**config.mk**
```make
export PLATFORM = ihp-sg13g2
export DESIGN_NAME = hififo_rr_gen
export DESIGN_NICKNAME = d
export VERILOG_FILES = /design/src/rtl/hififo_pkg.sv /design/src/rtl/hififo_tag_pool.sv /design/src/rtl/hififo_rr_gen.sv
export SDC_FILE = /design/constraint.sdc
export NUM_CORES = 1
export LEC_CHECK = 0
export ABC_AREA = 1
export BUFFER_PORTS_ARGS = -buffer_cell sg13g2_buf_2
export CAP_MARGIN = 15
export CORE_MARGIN = 20
export CORE_UTILIZATION = 59
export CTS_CLUSTER_DIAMETER = 200
export DETAILED_ROUTE_END_ITERATION = 8
export PLACE_DENSITY = 0.88
export SLEW_MARGIN = 30
export SYNTH_ARGS = -nofsm -noshare
export SYNTH_HDL_FRONTEND = slang
export SYNTH_SLANG_ARGS = --single-unit
```
**constraint.sdc**
```tcl
create_clock -name clock -period 4.1 [get_ports clock]
set_clock_uncertainty 0.05 [all_clocks]
set_input_delay 1.23 -clock clock [delete_from_list [all_inputs] [get_ports clock]]
set_output_delay 1.23 -clock clock [all_outputs]
set_load 0.05 [all_outputs]
```
**src/rtl/hififo_pkg.sv**
```systemverilog
// Shared types and constants for the FPC read-request generator.
// Widths are fixed by the PCIe request format: 61-bit word address, 55-bit block address, 3-bit tag.
package hififo_pkg;

    typedef enum logic [1:0] {
        ST_IDLE  = 2'd0,
        ST_ISSUE = 2'd1,
        ST_DRAIN = 2'd2
    } state_t;

    localparam int BLOCK_BYTES      = 512;
    localparam int BLOCK_WORDS_LOG2 = 6;
    localparam int TAG_W            = 3;
    localparam int ADDR_W           = 61;
    localparam int ADDR_BLK_W       = ADDR_W - BLOCK_WORDS_LOG2;
    localparam int COUNT_W          = 19;

endpackage

```
**src/rtl/hififo_tag_pool.sv**
```systemverilog
// Free-tag pool: lowest-index allocation, release on completion, sticky bad-release flag.
// Latency: release visible in the free mask after one edge; allocation uses the registered mask.
// Backpressure: none; caller only allocates while any_free is high.
module hififo_tag_pool
    import hififo_pkg::*;
#(
    parameter int NTAGS = 8
) (
    input  logic             clock,
    input  logic             reset_n,
    input  logic             alloc,
    input  logic             rel_valid,
    input  logic [TAG_W-1:0] rel_tag,
    output logic [TAG_W-1:0] free_tag,
    output logic             any_free,
    output logic             full_next,
    output logic             err_release
);

    logic [NTAGS-1:0] free_q;
    logic [NTAGS-1:0] free_d;
    logic [NTAGS-1:0] rel_req;
    logic [NTAGS-1:0] rel_hot;
    logic [NTAGS-1:0] alloc_hot;
    logic             rel_bad;

    always_comb begin
        free_tag = '0;
        for (int i = NTAGS - 1; i >= 0; i--) begin
            if (free_q[i]) free_tag = TAG_W'(i);
        end
    end

    // Out-of-range tags decode to nothing, so they fall out as a bad release.
    always_comb begin
        rel_req = '0;
        if (rel_valid && (32'(rel_tag) < NTAGS)) rel_req = NTAGS'(1) << rel_tag;
    end

    assign rel_hot   = rel_req & ~free_q;
    assign rel_bad   = rel_valid && (rel_hot == '0);
    assign alloc_hot = alloc ? (NTAGS'(1) << free_tag) : '0;
    assign free_d    = (free_q | rel_hot) & ~alloc_hot;
    assign any_free  = |free_q;
    assign full_next = &free_d;

    always_ff @(posedge clock or negedge reset_n) begin
        if (!reset_n) begin
            free_q      <= '1;
            err_release <= 1'b0;
        end else begin
            free_q      <= free_d;
            err_release <= err_release | rel_bad;
        end
    end

endmodule

```
**src/rtl/hififo_rr_gen.sv**
```systemverilog
// Read-request generator: splits host descriptors into 512-byte tagged reads (HIFIFO_RR_STATS_EN adds counters).
// Latency: accept to first rr_valid 2 cycles, then 1 request/cycle; last release to interrupt 1 cycle.
// Backpressure: rr_valid/addr/tag hold until rr_ready; stalls with rr_valid low when no tag is free.
module hififo_rr_gen
    import hififo_pkg::*;
#(
    parameter  int NTAGS            = 8,
    parameter  int BLOCK_WORDS_LOG2 = hififo_pkg::BLOCK_WORDS_LOG2,
    localparam int BLK_W            = ADDR_W - BLOCK_WORDS_LOG2,
    localparam int CNT_W            = COUNT_W - BLOCK_WORDS_LOG2 + 1
) (
    input  logic               clock,
    input  logic               reset_n,
    input  logic               r_valid,
    input  logic [ADDR_W-1:0]  r_addr,
    input  logic [COUNT_W-1:0] r_count,
    input  logic               r_interrupt,
    output logic               r_ready,
    output logic               rr_valid,
    output logic [BLK_W-1:0]   rr_addr,
    output logic [TAG_W-1:0]   rr_tag_low,
    input  logic               rr_ready,
    input  logic               rel_valid,
    input  logic [TAG_W-1:0]   rel_tag,
    output logic               interrupt,
    output logic               busy,
    output logic               err_release
`ifdef HIFIFO_RR_STATS_EN
    ,
    output logic [31:0]        stat_blocks,
    output logic [31:0]        stat_tag_stall
`endif
);

    state_t             state_q;
    state_t             state_d;
    logic               accept;
    logic               hs;
    logic               alloc;
    logic               rr_valid_d;
    logic               irq_d;
    logic               irq_flag_q;
    logic [CNT_W-1:0]   rem_q;
    logic [CNT_W-1:0]   blocks;
    logic [BLK_W-1:0]   blk_addr;
    logic [TAG_W-1:0]   free_tag;
    logic               any_free;
    logic               full_next;
    logic               unused_addr_lo;

    assign accept = r_valid && r_ready;
    assign hs     = rr_valid && rr_ready;

    // Word count rounded up to whole blocks; one spare bit so a maximal count cannot wrap to zero.
    assign blocks   = CNT_W'(r_count >> BLOCK_WORDS_LOG2)
                    + CNT_W'(|r_count[BLOCK_WORDS_LOG2-1:0]);
    assign blk_addr = r_addr[ADDR_W-1:BLOCK_WORDS_LOG2];
    assign unused_addr_lo = ^r_addr[BLOCK_WORDS_LOG2-1:0];

    hififo_tag_pool #(
        .NTAGS (NTAGS)
    ) u_tag_pool (
        .clock       (clock),
        .reset_n     (reset_n),
        .alloc       (alloc),
        .rel_valid   (rel_valid),
        .rel_tag     (rel_tag),
        .free_tag    (free_tag),
        .any_free    (any_free),
        .full_next   (full_next),
        .err_release (err_release)
    );

    always_comb begin
        state_d    = state_q;
        alloc      = 1'b0;
        rr_valid_d = rr_valid;
        irq_d      = 1'b0;
        case (state_q)
            ST_IDLE: begin
                if (accept) state_d = (blocks == '0) ? ST_DRAIN : ST_ISSUE;
            end
            ST_ISSUE: begin
                if (hs) rr_valid_d = 1'b0;
                if (hs && (rem_q == CNT_W'(1))) begin
                    state_d = ST_DRAIN;
                end else if ((!rr_valid || hs) && any_free) begin
                    // Reloading on the handshake keeps back-to-back issue at one per cycle.
                    alloc      = 1'b1;
                    rr_valid_d = 1'b1;
                end
            end
            ST_DRAIN: begin
                if (!irq_flag_q) begin
                    state_d = ST_IDLE;
                end else if (full_next) begin
                    irq_d   = 1'b1;
                    state_d = ST_IDLE;
                end
            end
            default: state_d = ST_IDLE;
        endcase
    end

    always_ff @(posedge clock or negedge reset_n) begin
        if (!reset_n) begin
            state_q    <= ST_IDLE;
            r_ready    <= 1'b0;
            rr_valid   <= 1'b0;
            rr_addr    <= '0;
            rr_tag_low <= '0;
            rem_q      <= '0;
            irq_flag_q <= 1'b0;
            interrupt  <= 1'b0;
            busy       <= 1'b0;
        end else begin
            state_q   <= state_d;
            rr_valid  <= rr_valid_d;
            interrupt <= irq_d;
            r_ready   <= (state_d == ST_IDLE);
            busy      <= (state_d != ST_IDLE) || !full_next;
            if (accept) begin
                rr_addr    <= blk_addr;
                rem_q      <= blocks;
                irq_flag_q <= r_interrupt;
            end else if (hs) begin
                rr_addr <= rr_addr + BLK_W'(1);
                rem_q   <= rem_q - CNT_W'(1);
            end
            if (alloc) rr_tag_low <= free_tag;
        end
    end

`ifdef HIFIFO_RR_STATS_EN
    always_ff @(posedge clock or negedge reset_n) begin
        if (!reset_n) begin
            stat_blocks    <= '0;
            stat_tag_stall <= '0;
        end else begin
            if (hs) stat_blocks <= stat_blocks + 32'd1;
            if ((state_q == ST_ISSUE) && !any_free && (stat_tag_stall != '1))
                stat_tag_stall <= stat_tag_stall + 32'd1;
        end
    end
`endif

endmodule

```
## Word level (Yosys, flattened, before mapping)

Cells that the tools add are included.

| storage, ports and cells | value |
|---|---|
| input port bits | 89 |
| output and inout bits | 63 |
| register bits | 88 |

| operators by class | value |
|---|---|
| reduce and logical (&&, ||, !) cells | 18 |
| muxes and demuxes | 29 |
| equality and inequality tests | 3 |
| shift operators | 2 |
| bitwise operators | 6 |
| add/subtract/negate cells | 3 |

Operators by type and width:

| cell | count |
|---|---|
| 55-bit two-way mux | 2 |
| 55-bit by 1-bit adder with 55-bit output (second input constant) | 1 |
| 14-bit two-way mux | 2 |
| 3-bit two-way mux | 8 |
| 8-bit bitwise AND | 2 |
| 8-bit two-way mux | 2 |
| 8-bit NOT | 2 |
| 1-bit by 3-bit left shift with 8-bit output (first input constant) | 2 |
| 13-bit by 1-bit adder with 14-bit output | 1 |
| 14-bit by 1-bit == test with 1-bit output (second input constant) | 1 |
| 14-bit logical NOT | 1 |
| 14-bit by 1-bit subtractor with 14-bit output (second input constant) | 1 |
| 2-bit two-way mux | 5 |
| 1-bit two-way mux | 9 |
| 8-bit logical NOT | 1 |
| 8-bit bitwise OR | 1 |
| 8-bit AND reduction | 1 |
| 8-bit OR reduction | 1 |
| 2-bit one-hot mux with 3 select lines | 1 |
| 6-bit OR reduction | 1 |
| 1-bit logical AND | 5 |
| 2-bit logical NOT | 2 |
| 2-bit nonzero test | 2 |
| 2-bit by 1-bit == test with 1-bit output (second input constant) | 1 |
| 4 further kinds | 6 |

## Logic depth before layout (Yosys ltp)

Gate-level depths: netlist of the first run.

| depth | value |
|---|---|
| word-level depth | 18 |
| depth in mapped cells | 19 |

## Cells and area by module

Synthesis of the first run repeated with hierarchy kept, for this count alone.

| second synthesis, totals | value |
|---|---|
| cells, all modules | 782 |
| area, all modules | 10125.6 µm² |

By module, submodules not included:

| module | seq. area each (µm²) | cells each | area an instance (µm²) | instances |
|---|---|---|---|---|
| hififo_rr_gen | 3870.1 | 685 | 8853.7 | 1 |
| hififo_tag_pool | 440.9 | 97 | 1271.9 | 1 |

## Worst setup path before layout of the first run

OpenSTA, ideal clock, no wires.

| path | value |
|---|---|
| kind | input -> register |
| start | in r_count[3] |
| end | reg rem_q[12] |
| stages on the path | 19 |
| slack | 1.217 ns |
| required time | 3.922 ns |
| arrival | 2.705 ns |
| library setup time | 0.128 ns |
| buffers on the path | 0 |
| cell sequence | nor4_1 -> nand2_1 -> nand3_1 -> nand2b_1 -> nor2_1 -> nand3_1 -> nor2_1 -> nand2_1 -> nor2_1 -> inv_1 -> nor2_1 -> inv_1 -> nor2_1 -> inv_1 -> nor2_1 -> and2_1 -> nor2_1 -> o21ai_1 -> a22oi_1 |

| on the way | value |
|---|---|
| word-level cells in the longest chain between the ends | 3 |

RTL lines:

| what | line | source |
|---|---|---|
| start, declared | hififo_rr_gen.sv:16 | `input logic [COUNT_W-1:0] r_count,` |
| 6-bit OR reduction | hififo_rr_gen.sv:56 | `+ CNT_W'(\|r_count[BLOCK_WORDS_LOG2-1:0]);` |
| 13-bit by 1-bit adder with 14-bit output | hififo_rr_gen.sv:56 |  |
| 14-bit two-way mux | hififo_rr_gen.sv:122 | `if (accept) begin` |
| end signal, assigned | hififo_rr_gen.sv:124 | `rem_q <= blocks;` |
| end signal, assigned | hififo_rr_gen.sv:128 | `rem_q <= rem_q - CNT_W'(1);` |
| end, declared | hififo_rr_gen.sv:43 | `logic [CNT_W-1:0] rem_q;` |

Every way passes these cells.
A chain may end at the register's enable or synchronous reset.

## Worst setup path after layout of the first run

| path | value |
|---|---|
| start | in rr_ready |
| end | reg busy |

| on the way | value |
|---|---|
| word-level cells in the longest chain between the ends | 15 |
| elaborated cells between the ends (all ways) | 18 |

RTL lines:

| what | line | source |
|---|---|---|
| start, declared | hififo_rr_gen.sv:22 | `input logic rr_ready,` |
| 1-bit logical AND * | hififo_rr_gen.sv:52 | `assign hs = rr_valid && rr_ready;` |
| 1-bit logical OR | hififo_rr_gen.sv:87 | `end else if ((!rr_valid \|\| hs) && any_free) begin` |
| 1-bit logical AND | hififo_rr_gen.sv:87 |  |
| 1-bit two-way mux | hififo_rr_gen.sv:87 |  |
| 1-bit two-way mux | hififo_rr_gen.sv:85 | `if (hs && (rem_q == CNT_W'(1))) begin` |
| 1-bit two-way mux | hififo_rr_gen.sv:79 | `case (state_q)` |
| 8-bit two-way mux | hififo_tag_pool.sv:42 | `assign alloc_hot = alloc ? (NTAGS'(1) << free_tag) : '0;` |
| 8-bit NOT | hififo_tag_pool.sv:43 | `assign free_d = (free_q \| rel_hot) & ~alloc_hot;` |
| 8-bit bitwise AND | hififo_tag_pool.sv:43 |  |
| 8-bit AND reduction | hififo_tag_pool.sv:45 | `assign full_next = &free_d;` |
| 2-bit two-way mux | hififo_rr_gen.sv:96 | `end else if (full_next) begin` |
| 2-bit two-way mux | hififo_rr_gen.sv:94 | `if (!irq_flag_q) begin` |
| 2-bit one-hot mux with 3 select lines * | hififo_rr_gen.sv:79 |  |
| named net state_d[1] | hififo_rr_gen.sv:36 | `state_t state_d;` |
| 2-bit nonzero test * | hififo_rr_gen.sv:121 | `busy <= (state_d != ST_IDLE) \|\| !full_next;` |
| 1-bit logical OR * | hififo_rr_gen.sv:121 |  |
| end signal, assigned | hififo_rr_gen.sv:121 |  |
| end, declared | hififo_rr_gen.sv:26 | `output logic busy,` |

The timed path passes the listed nets; every way through them passes the cells marked *.

==> flow_summary.json, run 1 <==
{
  "setup_viol": 0,
  "drv_fanout": 1,
  "cp-startpoint": "rr_ready",
  "ir_worst_vdd_mv": 5.32,
  "grt_pass1_wl_um": 36300,
  "grt.total_usage_pct": 10.9,
  "syn_inst": 749,
  "postCtsSetupBuffers": 0,
  "synth_seq_area_share_pct": 43.7,
  "synth_top_cell_area_share_pct": 43.7,
  "dr_total_vias": 5798,
  "synth_common_cells": "155 x nand2_1, 113 x inv_1, 88 x dfrbpq_1, 86 x nand3_1, 56 x nor2_1",
  "critical_path_buf_inv_count": 3,
  "nNetsFinal": 1020,
  "crit_family": "simple AND/OR/NAND/NOR gates",
  "crit_path_max_incr_delay_ps": 360,
  "regToRegSetupSlack_ps": 1200,
  "antenna_found_initial": 0,
  "path_max_fanout": 8,
  "io_pins": 152,
  "criticalPathCategory": "input pin to flop",
  "relSlewSlack_pct": 84.5,
  "grt_pass1_vias": 5490,
  "reg2reg_from": "rr_addr[0]",
  "die_width_um": 169,
  "cts.clk_slew.worst_paths_ps": 40,
  "synth.area.top_cells": "dfrbpq_1 44%, nand2_1 11%, nand3_1 7.9%",
  "synth.avg_cell_area_um2": 13.2,
  "synth.most_common_cell": "nand2_1",
  "synth_warnings": 1,
  "die_area_um2": 28600,
  "grt_setup_unrepaired": "false",
  "finalWirelength_um": 23300,
  "holdCritStartpoint": "u_tag_pool.err_release",
  "status": "finished with violations",
  "antennaDiodeCount": 0,
  "cts_buffers": 17,
  "cap_viol_max_count": 0,
  "tightest_slew_ps": 388,
  "drtIter0Drc": 376,
  "cts_resized": 0,
  "synth_area_leader_cell": "dfrbpq_1",
  "p_leak_nw": 344,
  "min_to": "u_tag_pool.err_release",
  "synth-seq-cells": 88,
  "initial_core_util_pct": 61.4,
  "port_buffers": 145,
  "gp_congestion": 0.574,
  "coreArea_um2": 16000,
  "cts_buffer_depth": 2,
  "syn-num-nets": 838,
  "tns_ps": 0,
  "hold_path_depth": 1,
  "grt_max_degree": 17,
  "reg2regPathDepth": 16,
  "synth-main-ff-cell": "dfrbpq_1",
  "hold_path_class": "flop to flop",
  "fillers": 754,
  "dpl.hpwl_um": 18700,
  "viasPerCell": 6.19,
  "cp.arrival_ps": 3330,
  "ys_types": 27,
  "slew_viol_final": 0,
  "powerDensity_nw_per_um2": 194,
  "area_delta_synth_final_pct": 18.6,
  "max_freq_ghz": 0.316,
  "regArea_um2": 4310,
  "clkSinkCount": 88,
  "hold_buffers": 0,
  "dp_slack_ps": 648,
  "synth_area_um2": 9860,
  "drc_errors": 0,
  "taps": 0,
  "die_h_um": 169,
  "finalWorstSetupSlack_ps": 935,
  "cts.htree.levels": 4,
  "cts_root_buffer": "buf_4",
  "drive_gt1_share_pct": 18.6,
  "wire_per_inst_um": 24.8,
  "cp.required_ps": 4270,
  "hold_violations": 0,
  "clock_latency_ps": 340,
  "critical-path-slowest-cell": "nor4_1",
  "critPathLaunchType": "input pin",
  "violations": "fanout limit",
  "multi_input_area_um2": 4700,
  "fp-row-count": 33,
  "crit_top_cell": "nand2_1",
  "r2r-end": "rr_addr[49]",
  "path_cells": "buf_2 -> nand2_1 -> inv_1 -> nand2_1 -> nor4_1 -> a21o_1 -> nor2b_1 -> inv_1 -> nor2_1 -> nand2_1 -> o21ai_1 -> nor4_1 -> nand2_1 -> a22oi_1 -> nand2_1 -> nor2_1 -> nand2b_1",
  "overflow": 0,
  "finalCritPeriodShare_pct": 77.2,
  "worst_setup_path_end_kind": "flop",
  "cts_tree": "done",
  "finalCriticalPeriod_ps": 3170,
  "firstDrtPassIters": 5,
  "ant_nets": 0
}
==> worst max-delay path by stage <==
stage               slack [ps]  cells past startpoint         to
floorplan                 1220                     19  rem_q[12]
global placement           800                     17       busy
detailed placement         650                     17       busy
CTS                        990                     17       busy
global route               790                     17       busy
finish                     930                     17       busy
==> routing by layer <==
metal / vias to the layer above / track usage, % / wire, µm
Metal1: 2920 / - / -
Metal2: 2594 / 29.3 / 12100
Metal3: 280 / 15.9 / 9850
Metal4: 4 / 0.160 / 1300
Metal5: - / 0 / 16
==> state kept, by name (all words and copies together), names as in the netlist <==
name,flops
busy,1
interrupt,1
irq_flag_q,1
r_ready,1
rem_q,14
rr_addr,55
rr_tag_low,3
rr_valid,1
state_q,2
u_tag_pool.err_release,1
u_tag_pool.free_q,8
==> report_power, final <==
| group | switching (W) | total [W] | internal, W |
|---|---|---|---|
| sequential | 0.0000610 | 0.00136 | 0.00130 |
| combinational | 0.000253 | 0.000379 | 0.000126 |
| clock | 0.000230 | 0.000530 | 0.000300 |
==> layout by cell type, fill, tap and decap left out <==
cell type,instances
nand4_1,15
nor3_1,23
mux2_1,1
xnor2_1,13
nand2b_1,19
buf_8,16
and2_1,1
nor4_1,7
nor2b_1,6
buf_1,43
xor2_1,3
inv_1,121
a221oi_1,7
a21oi_1,33
nand2_2,2
o21ai_1,49
nand2_1,155
a22oi_1,21
buf_4,1
dfrbpq_1,88
nor2_1,56
nand3_1,86
buf_2,145
nor2_2,2
a21o_1,7
nand3b_1,7
and3_1,2
nor3_2,8
==> kinds of logic (layout without fill, tap and decap cells) <==
logic type / count (synthesis) / count (layout) / synth area share (%)
multiplexers: 1 / 1 / 0.184
XOR/XNOR: 16 / 16 / 2.36
buffers and inverters: 138 / 326 / 8.60
AO/OA/AOI/OAI: 117 / 117 / 11.8
AND/OR/NAND/NOR: 389 / 389 / 33.3
flip-flops: 88 / 88 / 43.7
==> area by class of cell <==
type / instances / area share (%)
multi-input cells: 523 / 40.2
flip-flops and latches: 88 / 36.9
repair buffers: 188 / 13.9
inverters: 113 / 5.26
clock buffers: 17 / 3.35
clock inverters: 8 / 0.373
==> stage by stage <==
| step | cell area, µm² | utilization (%) | power, W | cells | hold slack (ps) |
|---|---|---|---|---|---|
| 2_1_floorplan | 9860 | - | 0.00160 | 749 | 236 |
| 6_report | 11700 | 72.8 | 0.00227 | 937 | 237 |
| 3_3_place_gp | 11300 | 70.1 | 0.00172 | 912 | 224 |
| 5_1_grt | 11700 | 72.8 | 0.00236 | 937 | 255 |
| 3_5_place_dp | 11300 | 70.1 | 0.00174 | 912 | 231 |
| 4_1_cts | 11700 | 72.8 | 0.00227 | 937 | 241 |
Power figures use the tool's default switching activity.
==> run 2, diff against run 1 <==
CORE_UTILIZATION = 55   (was 59)
PLACE_DENSITY = 0.83   (was 0.88)
clock period = 3 ns   (was 4.1 ns; I/O delays follow)
==> flow_summary.json, run 2 (synthesized netlist as in run 1, its figures left out) <==
{
  "worst_setup_path_end_kind": "flop",
  "p_total_w": 0.00309,
  "die_area_um2": 30200,
  "largest_reg_flops": 55,
  "multi_input_area_um2": 4700,
  "gp_congestion": 0.612,
  "cap_viol_max_count": 0,
  "tns_ps": 0,
  "path_cells": "nand3_1 -> nor3_2 -> nand4_1 -> nor3_2 -> nand4_1 -> nor3_2 -> nand3_1 -> nor2_2 -> nand2_1 -> nor3_2 -> nand2_1 -> nor3_2 -> nand2_2 -> o21ai_1 -> nand3_1 -> nand2b_1 -> nand2_1",
  "drc_errors": 0,
  "cts_buffers": 17,
  "drtIter0Drc": 269,
  "cts.htree.levels": 4,
  "finalWorstSetupSlack_ps": 200,
  "powerDensity_nw_per_um2": 262,
  "reg_top3": "rr_addr: 55 flops, rem_q: 14 flops, u_tag_pool.free_q: 8 flops",
  "grt_pass1_vias": 5550,
  "clkSinkCount": 88,
  "reg2regPathDepth": 17,
  "fp-row-count": 34,
  "place_area_um2": 11300,
  "regMostFlops": "rr_addr",
  "finalWirelength_um": 22400,
  "hold_ws_ps": 235,
  "initial_core_util_pct": 57.5,
  "dpl.hpwl_um": 18300,
  "setup_viol": 0,
  "dr_total_vias": 5662,
  "cts_tree": "done",
  "nNetsFinal": 1036,
  "final_cell_area_um2": 11800,
  "hold_path_depth": 1,
  "coreArea_um2": 17100,
  "antenna_found_initial": 0,
  "grt_most_used_layer": "Metal2",
  "violations": "fanout limit",
  "cp.arrival_ps": 2970,
  "area_delta_synth_final_pct": 19.8,
  "ant_nets": 0,
  "overflow": 0,
  "drv_fanout": 1,
  "metal4_usage_pct": 0.0446,
  "use_metal3_pct": 15.5,
  "status": "finished with violations",
  "path_max_fanout": 5,
  "cts_buffer_depth": 2,
  "cp.required_ps": 3170,
  "mostFrequentLayoutCells": "154 x nand2_1, 147 x buf_2, 121 x inv_1",
  "p_leak_nw": 391,
  "finalCritPeriodShare_pct": 93.3,
  "antennaDiodeCount": 0,
  "dp_slack_ps": 114,
  "hold_path_class": "flop to flop",
  "die_width_um": 174,
  "tightest_slew_ps": 382,
  "hold_buffers": 0,
  "port_buffers": 145,
  "regArea_um2": 4310,
  "criticalPathCategory": "flop to flop",
  "relSlewSlack_pct": 84.8,
  "taps": 0,
  "grt.total_usage_pct": 9.74,
  "viasPerCell": 5.94,
  "critPathLaunchType": "flop",
  "max_freq_ghz": 0.357,
  "die_h_um": 174,
  "critical-path-slowest-cell": "dfrbpq_1",
  "grt_max_degree": 17,
  "use_metal2_pct": 24.5,
  "wire_per_inst_um": 23.5,
  "finalCriticalPeriod_ps": 2800,
  "crit_path_max_incr_delay_ps": 220,
  "crit_top_cell": "nor3_2",
  "ir_worst_vdd_mv": 4.74,
  "slew_viol_final": 0,
  "clock_latency_ps": 330,
  "firstDrtPassIters": 4,
  "cts_root_buffer": "buf_4",
  "hold_violations": 0,
  "io_pins": 152,
  "cts.clk_slew.worst_paths_ps": 40,
  "fillers": 899,
  "layout_commonest_cell": "nand2_1",
  "grt_pass1_wl_um": 34600,
  "drive_gt1_share_pct": 18.6
}
run 2: cell count changes in the layout (fill, tap and decap cells not counted):
cell     previous run  this run
nand2_1           155       154
buf_2             145       147
buf_1              43        57
nand2_2             2         3
run 2: report_power, final:
group | internal, W | switching [W] | total [W]
Clock | 0.000410 | 0.000309 | 0.000719
Combinational | 0.000174 | 0.000345 | 0.000519
Sequential | 0.00177 | 0.0000805 | 0.00186
Total | 0.00236 | 0.000734 | 0.00309
run 2: what timing repair did:
| action | 4_1_cts | 5_1_grt |
|---|---|---|
| endpoints found under the setup margin | 0 | 9 |
| resized for setup | 0 | 1 |
| setup buffers | 0 | 11 |
| hold endpoints to repair | 0 | 0 |
run 2: stage by stage:
| stage | utilization (%) | cells |
|---|---|---|
| 6_report | 68.9 | 953 |
| 3_3_place_gp | 65.8 | 917 |
| 2_1_floorplan | - | 749 |
| 5_1_grt | 68.9 | 953 |
| 4_1_cts | 68.4 | 942 |
| 3_5_place_dp | 65.8 | 917 |
run 2: worst max-delay path, delay by kind of cell, from the launching register on:
family          cells  cell delay [ps]
flops               1              220
compound gates      1              110
simple gates       16             2310
run 2: path summary, 6_finish.rpt:
path	start	endpoint	slack [ps]
setup / recovery	rr_addr[1]	rr_addr[54]	200
hold / removal	u_tag_pool.err_release	u_tag_pool.err_release	230
setup reg to reg	rr_addr[1]	rr_addr[54]	200
hold reg to reg	u_tag_pool.err_release	u_tag_pool.err_release	230
max in group asynchronous	reset_n	u_tag_pool.free_q[0]	1450
min in group asynchronous	reset_n	rr_addr[39]	750
run 2: cell type report:
type,instances,area share [%]
multi-input combinational,523,39.8
inverter,113,5.21
clock buffer,17,3.32
clock inverter,8,0.369
sequential,88,36.5
timing repair buffer,204,14.8
run 2: metal layers:
layer / vias to the layer above / routed length [µm] / share of wire, %
Metal1: 2946 / - / -
Metal2: 2547 / 11700 / 52
Metal3: 169 / 10000 / 45
Metal4: 0 / 779 / 3.5
Metal5: - / 0 / 0
==> run 3, diff against run 2 <==
CORE_UTILIZATION = 59   (was 55)
PLACE_DENSITY = 0.88   (was 0.83)
TNS_END_PERCENT = 5   (was default)
clock period = 3.6 ns   (was 3 ns; I/O delays follow)
==> flow_summary.json, run 3 (synthesized netlist as in run 1, its figures left out) <==
{
  "p_total_w": 0.00258,
  "finalCriticalPeriod_ps": 2960,
  "seqPwrFrac_pct": 60.0,
  "antenna_found_initial": 0,
  "die_area_um2": 28600,
  "antennaDiodeCount": 0,
  "drtIter0Drc": 385,
  "regMostFlops": "rr_addr",
  "regToRegSetupSlack_ps": 640,
  "cts.clk_slew.worst_paths_ps": 40,
  "grt.total_usage_pct": 10.9,
  "drv_fanout": 1,
  "dp_slack_ps": 511,
  "fp-row-count": 33,
  "cts_buffer_depth": 2,
  "cp.arrival_ps": 3110,
  "hold_path_class": "flop to flop",
  "hold_violations": 0,
  "mostFrequentLayoutCells": "155 x nand2_1, 145 x buf_2, 121 x inv_1",
  "area_delta_synth_final_pct": 18.8,
  "cts_tree": "done",
  "drc_errors": 0,
  "drive_gt1_share_pct": 18.5,
  "power_frac_comb_pct": 16.6,
  "postCtsSetupBuffers": 0,
  "cp.required_ps": 3750,
  "max_freq_ghz": 0.338,
  "grt_pass1_vias": 5582,
  "cap_viol_max_count": 0,
  "die_h_um": 169,
  "netSwitchingPower_w": 0.000617,
  "status": "finished with violations",
  "slew_viol_final": 0,
  "grt_setup_unrepaired": "false",
  "tightest_slew_ps": 395,
  "violations": "fanout limit",
  "wire_per_inst_um": 24.6,
  "criticalPathCategory": "flop to flop",
  "powerDensity_nw_per_um2": 221,
  "clkSinkCount": 88,
  "clkPwrFrac_pct": 23.4,
  "grt_max_degree": 17,
  "layout_commonest_cell": "nand2_1",
  "gp_congestion": 0.578,
  "finalWorstSetupSlack_ps": 640,
  "switching_share_pct": 23.9,
  "initial_core_util_pct": 61.4,
  "cts_resized": 0,
  "ir_worst_vdd_mv": 4.15,
  "ant_nets": 0,
  "path_max_fanout": 6,
  "finalCritPeriodShare_pct": 82.2,
  "finalWirelength_um": 23100,
  "reg_top3": "rr_addr: 55 flops, rem_q: 14 flops, u_tag_pool.free_q: 8 flops",
  "dpl.hpwl_um": 18700,
  "cts_buffers": 17,
  "final_core_util_pct": 73.0,
  "critPathLaunchType": "flop",
  "nNetsFinal": 1023,
  "cts_root_buffer": "buf_4",
  "coreArea_um2": 16000,
  "clock_latency_ps": 330,
  "die_width_um": 169,
  "internal-power_w": 0.00196,
  "worst_setup_path_end_kind": "flop",
  "tns_ps": 0,
  "p_leak_nw": 340,
  "taps": 0,
  "overflow": 0,
  "io_pins": 152,
  "grt_pass1_wl_um": 36300,
  "largest_reg_flops": 55,
  "relSlewSlack_pct": 84.2,
  "dr_total_vias": 5767,
  "cts.htree.levels": 4,
  "port_buffers": 145,
  "firstDrtPassIters": 5,
  "setup_viol": 0,
  "viasPerCell": 6.14,
  "hold_buffers": 0
}
-- run 3: changes by cell type in the layout (fill, tap and decap cells not counted), sizes merged --
cell and change:
buf -13
-- run 3: path summary, 6_finish.rpt --
| path | start | endpoint | cells past startpoint |
|---|---|---|---|
| hold / removal | u_tag_pool.err_release | u_tag_pool.err_release | 1 |
| setup / recovery | rr_addr[0] | rr_addr[49] | 16 |
| hold reg to reg | u_tag_pool.err_release | u_tag_pool.err_release | 1 |
| max in group asynchronous | reset_n | rr_addr[27] | 4 |
| setup reg to reg | rr_addr[0] | rr_addr[49] | 16 |
| min in group asynchronous | reset_n | rr_addr[52] | 1 |
-- run 3: cell type report --
| type | count | area [µm²] |
|---|---|---|
| clock buffer | 17 | 392 |
| clock inverter | 8 | 43.5 |
| fill | 762 | 4340 |
| inverter | 113 | 615 |
| multi-input combinational | 523 | 4700 |
| sequential | 88 | 4310 |
| timing repair buffer | 191 | 1650 |
-- run 3: critical path, stage by stage, from the launching register on --
cell	delay [ps]
dfrbpq_1	210
nand3_1	180
nor3_2	190
nand4_1	220
nor3_2	170
nand4_1	270
nor3_2	190
nand3_1	200
nor2_2	90
nand3_1	180
nor2_2	140
nand2_2	120
nor3_2	190
nand4_1	200
nand2_1	60
nand2_1	60
o21ai_1	100
-- run 3: stage by stage --
step / hold WS [ps] / instances / cell area (µm²)
after floorplan: 236 / 749 / 9860
after global placement: 224 / 915 / 11300
after detailed placement: 230 / 915 / 11300
after CTS: 240 / 940 / 11700
after global routing: 266 / 940 / 11700
final: 236 / 940 / 11700
-- run 3: power by group through the flow --
stage          Combinational [W]  Clock (W)  Sequential (W)
6_report                0.000428   0.000605         0.00155
5_1_grt                 0.000471   0.000647         0.00156
4_1_cts                 0.000425   0.000611         0.00155
3_5_place_dp            0.000422          0         0.00156
3_3_place_gp            0.000405          0         0.00155
2_1_floorplan           0.000202          0         0.00162
-- run 3: layer usage --
metal | routed length [µm] | up-vias | global-route usage, %
Metal4 | 1170 | 0 | 0.352
Metal5 | 0 | - | 0
Metal2 | 12100 | 2618 | 29.0
Metal1 | - | 2924 | -
Metal3 | 9830 | 225 | 15.8
